[src/rtl/dpi_comm_tx_arb_if.sv]
// Requester and downstream bundle for dpi_comm_tx_arb.
// master drives requests and out_ready; slave is the arbiter.
interface dpi_comm_tx_arb_if #(
  parameter int N = 4,
  parameter int W = 64
);
  localparam int SW = (N > 1) ? $clog2(N) : 1;

  logic [N*W-1:0] req_data;
  logic [N-1:0]   req_valid;
  logic [N-1:0]   req_last;
  logic [N-1:0]   req_ready;
  logic [W-1:0]   out_data;
  logic           out_valid;
  logic           out_last;
  logic [SW-1:0]  out_src;
  logic           out_ready;
  logic           busy;

  modport master (
    output req_data, req_valid, req_last, out_ready,
    input  req_ready, out_data, out_valid, out_last,
    input  out_src, busy
  );

  modport slave (
    input  req_data, req_valid, req_last, out_ready,
    output req_ready, out_data, out_valid, out_last,
    output out_src, busy
  );
endinterface

[src/rtl/dpi_comm_tx_arb.sv]
// Round-robin, packet-locking arbiter onto one registered
// dpi_comm tx beat, tagged with its source index.
module dpi_comm_tx_arb #(
  parameter int N         = 4,
  parameter int W         = 64,
  parameter int LOCK_PKT  = 1,
  parameter int MAX_BEATS = 256
) (
  input logic              clk,
  input logic              reset,
  dpi_comm_tx_arb_if.slave bus
);
  localparam int SW = (N > 1) ? $clog2(N) : 1;
  localparam int CW = $clog2(MAX_BEATS + 1);
  localparam logic [CW:0]   MAXB     = (CW+1)'(MAX_BEATS);
  localparam logic [SW-1:0] LAST_IDX = SW'(N - 1);

  typedef enum logic {IDLE, LOCKED} state_t;

  state_t        state_q;
  logic [SW-1:0] owner_q;
  logic [SW-1:0] rr_ptr_q;
  logic [CW-1:0] beat_cnt_q;
  logic [W-1:0]  out_data_q;
  logic [SW-1:0] out_src_q;
  logic          out_valid_q;
  logic          out_last_q;
  logic          busy_q;

  logic [W-1:0]  data_a [N];
  logic [SW-1:0] idx;
  logic [SW-1:0] winner;
  logic [SW-1:0] sel;
  logic [SW-1:0] rr_ptr_d;
  logic [CW:0]   cnt_d;
  logic [N-1:0]  ready;
  logic          found;
  logic          slot_free;
  logic          accept;
  logic          pkt_end;

  for (genvar i = 0; i < N; i++) begin : g_unpack
    assign data_a[i] = bus.req_data[i*W +: W];
  end

  always_comb begin
    found  = 1'b0;
    winner = '0;
    idx    = '0;
    for (int k = 0; k < N; k++) begin
      idx = SW'((int'(rr_ptr_q) + k) % N);
      if (!found && bus.req_valid[idx]) begin
        found  = 1'b1;
        winner = idx;
      end
    end
  end

  // Only the owner may be granted while locked, even when it idles.
  always_comb begin
    slot_free = !out_valid_q || bus.out_ready;
    sel       = (state_q == LOCKED) ? owner_q : winner;
    ready     = '0;
    if (!reset) begin
      if (state_q == LOCKED)
        ready[owner_q] = slot_free && bus.req_valid[owner_q];
      else if (found)
        ready[winner] = slot_free;
    end
    accept   = |ready;
    cnt_d    = {1'b0, beat_cnt_q} + (CW+1)'(1);
    pkt_end  = (LOCK_PKT == 0) || bus.req_last[sel] ||
               (cnt_d == MAXB);
    rr_ptr_d = (sel == LAST_IDX) ? '0 : sel + 1'b1;
  end

  always_ff @(posedge clk or posedge reset) begin
    if (reset) begin
      state_q     <= IDLE;
      owner_q     <= '0;
      rr_ptr_q    <= '0;
      beat_cnt_q  <= '0;
      out_data_q  <= '0;
      out_src_q   <= '0;
      out_valid_q <= 1'b0;
      out_last_q  <= 1'b0;
      busy_q      <= 1'b0;
    end else if (accept) begin
      out_data_q  <= data_a[sel];
      out_last_q  <= bus.req_last[sel];
      out_src_q   <= sel;
      out_valid_q <= 1'b1;
      if (pkt_end) begin
        state_q    <= IDLE;
        busy_q     <= 1'b0;
        rr_ptr_q   <= rr_ptr_d;
        beat_cnt_q <= '0;
      end else begin
        state_q    <= LOCKED;
        busy_q     <= 1'b1;
        owner_q    <= sel;
        beat_cnt_q <= cnt_d[CW-1:0];
      end
    end else if (bus.out_ready) begin
      out_valid_q <= 1'b0;
    end
  end

  assign bus.req_ready = ready;
  assign bus.out_data  = out_data_q;
  assign bus.out_valid = out_valid_q;
  assign bus.out_last  = out_last_q;
  assign bus.out_src   = out_src_q;
  assign bus.busy      = busy_q;
endmodule

[src/flat_wrapper.sv]
// flat-port wrapper written by rule: the top's interface ports become plain ports
module dpi_comm_tx_arb_flat 
#(
  parameter int N         = 4,
  parameter int W         = 64,
  parameter int LOCK_PKT  = 1,
  parameter int MAX_BEATS = 256
)
  (clk, reset, bus_req_data, bus_req_valid, bus_req_last, bus_out_ready, bus_req_ready, bus_out_data, bus_out_valid, bus_out_last, bus_out_src, bus_busy);
  dpi_comm_tx_arb_if #(.N(N), .W(W)) bus_i ();
  input logic clk;
  input logic reset;
  input wire logic [$bits(bus_i.req_data)-1:0] bus_req_data;
  input wire logic [$bits(bus_i.req_valid)-1:0] bus_req_valid;
  input wire logic [$bits(bus_i.req_last)-1:0] bus_req_last;
  input wire logic [$bits(bus_i.out_ready)-1:0] bus_out_ready;
  output wire logic [$bits(bus_i.req_ready)-1:0] bus_req_ready;
  output wire logic [$bits(bus_i.out_data)-1:0] bus_out_data;
  output wire logic [$bits(bus_i.out_valid)-1:0] bus_out_valid;
  output wire logic [$bits(bus_i.out_last)-1:0] bus_out_last;
  output wire logic [$bits(bus_i.out_src)-1:0] bus_out_src;
  output wire logic [$bits(bus_i.busy)-1:0] bus_busy;
  assign bus_i.req_data = bus_req_data;
  assign bus_i.req_valid = bus_req_valid;
  assign bus_i.req_last = bus_req_last;
  assign bus_i.out_ready = bus_out_ready;
  assign bus_req_ready = bus_i.req_ready;
  assign bus_out_data = bus_i.out_data;
  assign bus_out_valid = bus_i.out_valid;
  assign bus_out_last = bus_i.out_last;
  assign bus_out_src = bus_i.out_src;
  assign bus_busy = bus_i.busy;
  dpi_comm_tx_arb #(.N(N), .W(W), .LOCK_PKT(LOCK_PKT), .MAX_BEATS(MAX_BEATS)) u_core (.clk(clk), .reset(reset), .bus(bus_i));
endmodule
[config.mk]
export PLATFORM = asap7
export DESIGN_NAME = dpi_comm_tx_arb_flat
export DESIGN_NICKNAME = d
export VERILOG_FILES = /design/src/rtl/dpi_comm_tx_arb_if.sv /design/src/rtl/dpi_comm_tx_arb.sv /design/src/flat_wrapper.sv
export SDC_FILE = /design/constraint.sdc
export NUM_CORES = 1
export LEC_CHECK = 0
export ABC_AREA = 1
export BUFFER_PORTS_ARGS = -buffer_cell BUFx2_ASAP7_75t_R
export CAP_MARGIN = 20
export CORE_UTILIZATION = 45
export CORNER = BC
export DETAILED_ROUTE_END_ITERATION = 10
export HOLD_SLACK_MARGIN = 12.0
export PLACE_DENSITY = 0.76
export SYNTH_ARGS = -nofsm -noshare
export SYNTH_HDL_FRONTEND = slang
export SYNTH_SLANG_ARGS = --single-unit
export TNS_END_PERCENT = 50
[constraint.sdc]
# times in ps, capacitances in fF
create_clock -name clk -period 670 [get_ports clk]
set_input_delay 0 -clock clk [delete_from_list [all_inputs] [get_ports clk]]
set_output_delay 0 -clock clk [all_outputs]
set_load 0.5 [all_outputs]
==> results_dict.tcl, run 1 <==
set metrics [dict create \
    cts-hold-fix-buffers 273 \
    status "finished clean" \
    worst_setup_path_start_kind "flip-flop" \
    fin_setup_tns_ps 0 \
    endpoint_kind "flip-flop" \
    synth_top_area_cell "DFFASRHQNx1" \
    fin_hold_ws_ps 13.65 \
    clkLatencyLatePin_ps 49 \
    yosys.area.top_type_share_pct 30.20 \
    start_util_pct 46.00 \
    drtIter0Drc 179 \
    synth_compound_area_share_pct 38.72 \
    dr.pass1.iters 4 \
    m2Wirelength_um 1026 \
    post-place-ws_ps 223.7 \
    cp.arrival_ps 540 \
    dp.final_hpwl_um 2087 \
    htreeDepth 3 \
    die_width_um 17.12 \
    synthSimpleGateAreaFrac_pct 20.24 \
    skew_ps 3.798 \
    vias_per_cell 6.373 \
    drv_slew 0 \
    cts-buffers-inserted 9 \
    hold_violations 0 \
    critPathKind "flip-flop to flip-flop" \
    grt_use_total_pct 12.37 \
    cts_max_path_buffers 2 \
    die_area_um2 293.2 \
    yosys.area_share.xor_xnor_pct 1.558 \
    drt-total-wl_um 3575 \
    grt_max_degree 78 \
    fin_crit_ps 504.9 \
    cts_tree "done" \
    ys_seq_area_share_pct 30.20 \
    grt_pass1_vias 10096 \
    fin_crit_sh_pct 75.35 \
    portBuffers 339 \
    synth_comb_area_leader "compound AO/OA/AOI/OAI gates" \
    yosysMostFrequentCell "OAI21x1" \
    fin_ws_ps 165.1 \
    cts-root-buf "BUFx4" \
    crit_fanout 37 \
    cts_setup_buffers 0 \
    wl_per_cell_um 1.968 \
    clk_pin_slew_worst_paths_ps 21 \
    ys.flop_type "DFFASRHQNx1" \
    min_path_cells 7 \
    netlist_area_um2 102.9 \
    die_height_um 17.12 \
    cts_sinks 82 \
    min_path_type "input port to flip-flop" \
    wl_m3_um 1769 \
    diodes 0 \
    drive_gt1_share_pct 59.29 \
    synth_area_leaders "DFFASRHQNx1, OAI21x1, OA21x2" \
    area_growth_pct 61.68 \
    reg2reg_depth 15 \
    coreArea_um2 223.7 \
    stdcell_count 1817 \
    grt-ovfl-total 0 \
    final-setup-viol-count 0 \
    clock.fmax_ghz 1.981 \
    synthAdderAreaFrac_pct 0 \
    drc 0 \
    ys_types 28 \
    grt_pass1_wl_um 4804 \
    cts_resized 0 \
    ys_warn_count 1 \
    final_net_count 1969 \
    async_flop_share_pct 100.0 \
    pin_count 340 \
    routabilityCongestion 0.6032 \
    final_antenna_net_count 0 \
    relSlewSlack_pct 17.47 \
    dr_wl_m4_um 508 \
    routed-via-count 11579 \
    ys_ff_latch 82 \
    synth_top_cells_by_count "OAI21x1, OA21x2, NAND2x1, NOR2x1, INVx1" \
    placedCellCount 1331 \
    grt_setup_unrepaired "no" \
    rows 55 \
    max_cap_viol_count 0 \
    synth_cells 851 \
    tightest_slew_ps 264.1 \
    postSynthAreaPerCell_um2 0.1209 \
    required_ps 705 \
]
==> layer usage <==
metal / GRT usage, % / share of wire [%] / vias up
M3: 23.88 / 49 / 1074
M5: 5.779 / 7.3 / 4
M2: 25.47 / 29 / 5846
M4: 5.797 / 14 / 245
M1: - / - / 4406
M6: 0 / 0.056 / 4
M7: 0.1533 / 0.20 / -
==> registers in the layout (all words and copies together) (netlist names) <==
register	flops
u_core.bus.busy	1
u_core.bus.out_src	2
u_core.owner_q	2
u_core.beat_cnt_q	9
u_core.bus.out_valid	1
u_core.bus.out_last	1
u_core.bus.out_data	64
u_core.rr_ptr_q	2
==> final timing paths <==
kind / slack [ps] / startpoint / endpoint
setup reg to reg: 165 / u_core.rr_ptr_q[0] / u_core.bus.out_data[36]
hold reg to reg: 41 / u_core.beat_cnt_q[8] / u_core.beat_cnt_q[8]
hold / removal: 14 / bus_req_data[154] / u_core.bus.out_data[26]
min in group asynchronous: 30 / reset / u_core.bus.out_data[23]
max in group asynchronous: 601 / reset / u_core.bus.out_data[0]
setup / recovery: 165 / u_core.rr_ptr_q[0] / u_core.bus.out_data[36]
==> final cells by class <==
class                           count  area [um^2]
Tie cell                           82        3.587
Fill cell                         923        57.33
Clock inverter                      7       0.8311
Tap cell                          110        3.208
Clock buffer                        9       0.9185
Multi-Input combinational cell    611        62.29
Timing Repair Buffer              822        60.29
Sequential cell                    82        31.08
Inverter                           94        4.199
==> cell families after synthesis <==
group / Yosys count
other: 1
AO/OA/AOI/OAI: 373
flip-flops: 82
AND/OR/NAND/NOR: 228
buffers and inverters: 157
XOR/XNOR: 10
==> metrics by stage <==
stage          instance area [um^2]  utilization (%)
2_1_floorplan                 106.5                -
3_3_place_gp                  130.2            58.21
3_5_place_dp                  130.4            58.28
4_1_cts                       152.0            67.96
5_1_grt                       166.4            74.38
6_report                      166.4            74.38
==> cell usage in the layout (no fill, tap or decap) <==
master        instances
OAI21x1             159
AO21x1               54
AND4x1                1
INVx1                91
DFFASRHQNx1          82
INVx5                 2
XNOR2x2               2
BUFx3                10
CKINVDCx5p33          1
OR2x2                 2
OA21x2              133
AND2x4                1
AOI21x1              12
NAND2x2               2
NAND3x1               8
NOR2x1               96
INVx2                 1
AND3x1                4
AND2x2                7
AOI211x1              1
BUFx4                 9
XOR2x2                8
AO21x2               14
BUFx2               809
NOR2x2                2
BUFx6f                3
TIEHIx1              82
NAND2x1             105
INVx3                 4
INVx4                 2
==> worst max-delay path: stages, from the launching register on <==
cell and delay [ps]:
DFFASRHQNx1 98, INVx4 25, NAND2x1 20, NAND2x1 10
NOR2x1 19, AND4x1 27, NOR2x1 17, OAI21x1 84
BUFx3 51, OA21x2 25, OAI21x1 8, BUFx2 16
NAND2x1 8, BUFx2 13, AO21x1 12, BUFx2 13
Power of run 1 is left out: the tool's default activity adds up to more than one toggle a clock period on the data nets, which glitch-free logic cannot reach.
==> inputs of run 2 (changes only) <==
--- a/config.mk
+++ b/config.mk
@@ -12,7 +12,7 @@
 export CORNER = BC
 export DETAILED_ROUTE_END_ITERATION = 10
 export HOLD_SLACK_MARGIN = 12.0
-export PLACE_DENSITY = 0.76
+export PLACE_DENSITY = 0.79
 export SYNTH_ARGS = -nofsm -noshare
 export SYNTH_HDL_FRONTEND = slang
 export SYNTH_SLANG_ARGS = --single-unit
==> constraint.sdc (replaced) <==
# times in ps, capacitances in fF
create_clock -name clk -period 420 [get_ports clk]
set_input_delay 0 -clock clk [delete_from_list [all_inputs] [get_ports clk]]
set_output_delay 0 -clock clk [all_outputs]
set_load 0.5 [all_outputs]
==> results_dict.tcl, run 2 (synthesized netlist as in run 1, its figures left out) <==
set metrics [dict create \
    status "finished clean" \
    required_ps 455 \
    critPathLaunch "u_core.rr_ptr_q[0]" \
    die_width_um 17.12 \
    regArea_um2 31.08 \
    fin_crit_sh_pct 96.68 \
    reg2reg_from "u_core.rr_ptr_q[0]" \
    die_area_um2 293.2 \
    dr_wl_m4_um 520 \
    vias_per_cell 6.502 \
    crit_chain "BUFx3, INVx4, NOR2x2, NOR2x1, NOR2x1, NOR2x1, NAND2x1, OAI21x1, AOI21x1, BUFx6f, OA21x2, OAI21x1, BUFx2, NAND2x1, BUFx2, AO21x1, BUFx2" \
    max_stage_delay_ps 41 \
    fin_setup_tns_ps 0 \
    cts_resized 0 \
    multi_input_area_um2 62.29 \
    start_util_pct 46.00 \
    final-setup-viol-count 0 \
    grt_use_total_pct 12.68 \
    final_net_count 1973 \
    cp_top_family "buffers and inverters" \
    portBuffers 339 \
    cp.arrival_ps 441 \
    hold_violations 0 \
    cts_max_path_buffers 2 \
    grt_max_degree 72 \
    dr.pass1.iters 4 \
    grt-ovfl-total 0 \
    grt_pass1_wl_um 4928 \
    pin_count 340 \
    diodes 0 \
    crit_slowest_cell "DFFASRHQNx1" \
    hp-start "bus_req_last[2]" \
    fillerInstances 927 \
    cts_sinks 82 \
    layout_commonest_cell "BUFx2" \
    final_cell_mix "BUFx2, OAI21x1, OA21x2" \
    cts_tree "done" \
    cts-root-buf "BUFx4" \
    critPathKind "flip-flop to flip-flop" \
    m2Wirelength_um 1040 \
    coreArea_um2 223.7 \
    final_antenna_net_count 0 \
    min_path_type "input port to flip-flop" \
    max_cap_viol_count 0 \
    dp.final_hpwl_um 2144 \
    endpoint_kind "flip-flop" \
    relSlewSlack_pct 39.10 \
    drtIter0Drc 202 \
    grt_pass1_vias 10369 \
    fin_crit_ps 406.0 \
    area_growth_pct 63.08 \
    largest_reg_flops 64 \
    routabilityCongestion 0.6216 \
    htreeDepth 3 \
    clk_pin_slew_worst_paths_ps 21 \
    cts-buffers-inserted 9 \
    clock.fmax_ghz 2.463 \
    worst_setup_path_start_kind "flip-flop" \
    routed-via-count 11841 \
    drive_gt1_share_pct 59.38 \
    critical_path_buf_inv_count 6 \
    tightest_slew_ps 194.9 \
    wl_per_cell_um 2.025 \
    drc 0 \
    rows 55 \
    drv_slew 0 \
    drt-total-wl_um 3688 \
    clkLatencyLatePin_ps 48 \
    skew_ps 3.052 \
    crit_fanout 66 \
    die_height_um 17.12 \
    grt_setup_unrepaired "no" \
    wl_m3_um 1857 \
]
[run 2: worst paths after layout]
check	endpoint	slack, ps	depth (start not counted)
setup / recovery	u_core.bus.out_data[42]	14	17
hold / removal	u_core.rr_ptr_q[0]	12	6
setup reg to reg	u_core.bus.out_data[42]	14	17
hold reg to reg	u_core.beat_cnt_q[8]	41	1
max in group asynchronous	u_core.rr_ptr_q[0]	327	7
min in group asynchronous	u_core.bus.out_data[36]	17	6
[run 2: timing repair]
| action | CTS | global route |
|---|---|---|
| setup buffers | 0 | 0 |
| hold buffers | 273 | 196 |
| hold endpoints to repair | 90 | 77 |
[run 2: final cells by class]
type                    count  share of cell area, %
flip-flops and latches     82                  18.52
clock buffers               9                 0.5473
repair buffers            826                  36.90
tie cells                  82                  2.137
well taps                 110                  1.911
multi-input cells         611                  37.11
clock inverters             7                 0.3735
inverters                  94                  2.502
[run 2: worst reg2reg max path: stages, from the launching register on]
cell,delay (ps)
DFFASRHQNx1,41
BUFx3,30
INVx4,22
NOR2x2,13
NOR2x1,17
NOR2x1,16
NOR2x1,13
NAND2x1,16
OAI21x1,17
AOI21x1,18
BUFx6f,24
OA21x2,94
OAI21x1,8
BUFx2,17
NAND2x1,7
BUFx2,14
AO21x1,13
BUFx2,13
[run 2: stage by stage]
step	setup slack, ps	cells	hold WS (ps)	util, %	instance area, um^2
2_1_floorplan	77.06	932	10.22	-	106.5
3_3_place_gp	89.19	1335	13.32	58.91	131.8
3_5_place_dp	84.07	1335	13.32	58.91	131.8
4_1_cts	44.16	1624	-25.09	68.49	153.2
5_1_grt	17.28	1821	12.25	75.02	167.8
6_report	13.95	1821	11.85	75.02	167.8
[run 2: per-layer routing]
| layer | share of wire, % | GRT usage (%) |
|---|---|---|
| M5 | 7.3 | 5.793 |
| M7 | 0 | 0 |
| M2 | 28 | 24.99 |
| M6 | 0 | 0 |
| M4 | 14 | 6.099 |
| M3 | 50 | 25.43 |
Power of run 2 is left out for the same reason.
==> inputs of run 3 (changes only) <==
--- a/config.mk
+++ b/config.mk
@@ -8,11 +8,11 @@
 export ABC_AREA = 1
 export BUFFER_PORTS_ARGS = -buffer_cell BUFx2_ASAP7_75t_R
 export CAP_MARGIN = 20
-export CORE_UTILIZATION = 45
+export CORE_UTILIZATION = 46
 export CORNER = BC
 export DETAILED_ROUTE_END_ITERATION = 10
 export HOLD_SLACK_MARGIN = 12.0
-export PLACE_DENSITY = 0.79
+export PLACE_DENSITY = 0.83
 export SYNTH_ARGS = -nofsm -noshare
 export SYNTH_HDL_FRONTEND = slang
 export SYNTH_SLANG_ARGS = --single-unit
==> results_dict.tcl, run 3 (synthesized netlist as in run 1, its figures left out) <==
set metrics [dict create \
    status "finished with violations" \
    violations "setup timing" \
    final-setup-viol-count 18 \
    cts_tree "done" \
    die_area_um2 287.5 \
    skew_ps 3.033 \
    fin_crit_sh_pct 103.2 \
    pin_count 340 \
    r2r_setup_slack_ps -13 \
    grt-ovfl-total 0 \
    cp_top_family "buffers and inverters" \
    drv_slew 0 \
    wl_per_cell_um 2.022 \
    cp.arrival_ps 471 \
    fin_crit_ps 433.4 \
    required_ps 458 \
    grt_pass1_wl_um 4910 \
    reg2reg_depth 16 \
    post-place-ws_ps 67.91 \
    final_net_count 1956 \
    worst_setup_path_start_kind "flip-flop" \
    fillerInstances 865 \
    routed-via-count 11604 \
    cts-buffers-inserted 9 \
    vias_per_cell 6.432 \
    cts-root-buf "BUFx4" \
    drive_gt1_share_pct 58.97 \
    htreeDepth 3 \
    final_cell_mix "BUFx2, OAI21x1, OA21x2" \
    clk_pin_slew_worst_paths_ps 23 \
    largest_reg_flops 64 \
    min_to "u_core.bus.out_data[35]" \
    grt_max_degree 82 \
    drc 0 \
    cts_max_path_buffers 2 \
    reg2reg_from "u_core.rr_ptr_q[0]" \
    min_path_cells 7 \
    crit_slowest_cell "OA21x2" \
    routabilityCongestion 0.6048 \
    drtIter0Drc 178 \
    die_height_um 16.96 \
    drt-total-wl_um 3648 \
    hold_violations 0 \
    crit_top_cell "NOR2x1" \
    area_growth_pct 61.30 \
    dr.pass1.iters 4 \
    clock.fmax_ghz 2.307 \
    final_antenna_net_count 0 \
    max_cap_viol_count 0 \
    tightest_slew_ps 239.0 \
    critPathKind "flip-flop to flip-flop" \
    endpoint_kind "flip-flop" \
    crit_fanout 81 \
    cts_sinks 82 \
    hp-start "bus_req_data[163]" \
    die_width_um 16.96 \
    grt_pass1_vias 10281 \
    relSlewSlack_pct 25.30 \
    cts_resized 0 \
    timing.rr.end "u_core.bus.out_data[16]" \
    rows 55 \
    layout_commonest_cell "BUFx2" \
    grt_use_total_pct 13.16 \
    max_stage_delay_ps 42 \
    start_util_pct 46.50 \
    portBuffers 339 \
    coreArea_um2 221.3 \
    min_path_type "input port to flip-flop" \
    crit_chain "BUFx3, INVx4, NOR2x2, NOR2x1, NOR2x1, NOR2x1, NOR2x1, OAI21x1, AOI21x1, BUFx24, OA21x2, OAI21x1, NAND2x1, BUFx2, AO21x1, BUFx2" \
    fin_ws_ps -13.41 \
    diodes 0 \
    dp.final_hpwl_um 2098 \
    critical_path_buf_inv_count 5 \
    clkLatencyLatePin_ps 48 \
]
run 3: worst register-to-register path: cells and delay by family (launching register included):
family	cells	stage delay, ps
AOI/OAI and AO/OA	5	178
buffers and inverters	5	111
and+or+nand+nor	6	93
DFF	1	42
run 3: how the worst max path moves through the flow:
| stage | start | endpoint | slack, ps | depth (start not counted) |
|---|---|---|---|---|
| 2_1_floorplan | reset | u_core.bus.out_src[1] | 77 | 6 |
| 3_3_place_gp | u_core.rr_ptr_q[0] | u_core.bus.out_data[26] | 80 | 14 |
| 3_5_place_dp | u_core.rr_ptr_q[0] | u_core.bus.out_data[24] | 68 | 14 |
| 4_1_cts | u_core.rr_ptr_q[0] | u_core.bus.out_data[24] | 28 | 17 |
| 5_1_grt | u_core.rr_ptr_q[0] | u_core.bus.out_data[51] | -14 | 18 |
| 6_report | u_core.rr_ptr_q[0] | u_core.bus.out_data[16] | -13 | 16 |
run 3: through the flow:
step | instances | TNS [ps] | hold WS [ps] | util, % | cell area, um^2
after global routing | 1804 | -159.3 | 10.84 | 75.01 | 166.0
after floorplan | 932 | 0 | 10.22 | - | 106.5
after CTS | 1621 | 0 | -24.63 | 68.98 | 152.7
after detailed placement | 1332 | 0 | 24.84 | 59.19 | 131.0
after global placement | 1332 | 0 | 25.76 | 59.19 | 131.0
final | 1804 | -155.5 | 11.36 | 75.01 | 166.0
run 3: area by class of cell:
cell class                 count  area (um^2)  share of cell area (%)
clock inverter                 5       0.4374                  0.2635
clock buffer                  11        1.327                  0.7992
multi-input combinational    611        62.29                   37.52
sequential                    82        31.08                   18.72
tie                           82        3.587                   2.161
tap                          110        3.208                   1.932
timing repair buffer         809        59.88                   36.07
inverter                      94        4.199                   2.529
run 3: per-layer routing:
layer | vias up | wire, um | GRT usage [%]
M5 | 4 | 216 | 4.672
M7 | - | 4 | 0
M3 | 1098 | 1854 | 27.16
M2 | 5884 | 1010 | 25.78
M4 | 236 | 562 | 6.888
M1 | 4380 | - | -
M6 | 2 | 0 | 0
run 3: timing repair:
item,4_1_cts,5_1_grt
endpoints found under the hold margin,107,75
endpoints found under the setup margin,0,20
setup buffers,0,0
hold buffers,273,183
Power of run 3 is left out for the same reason.
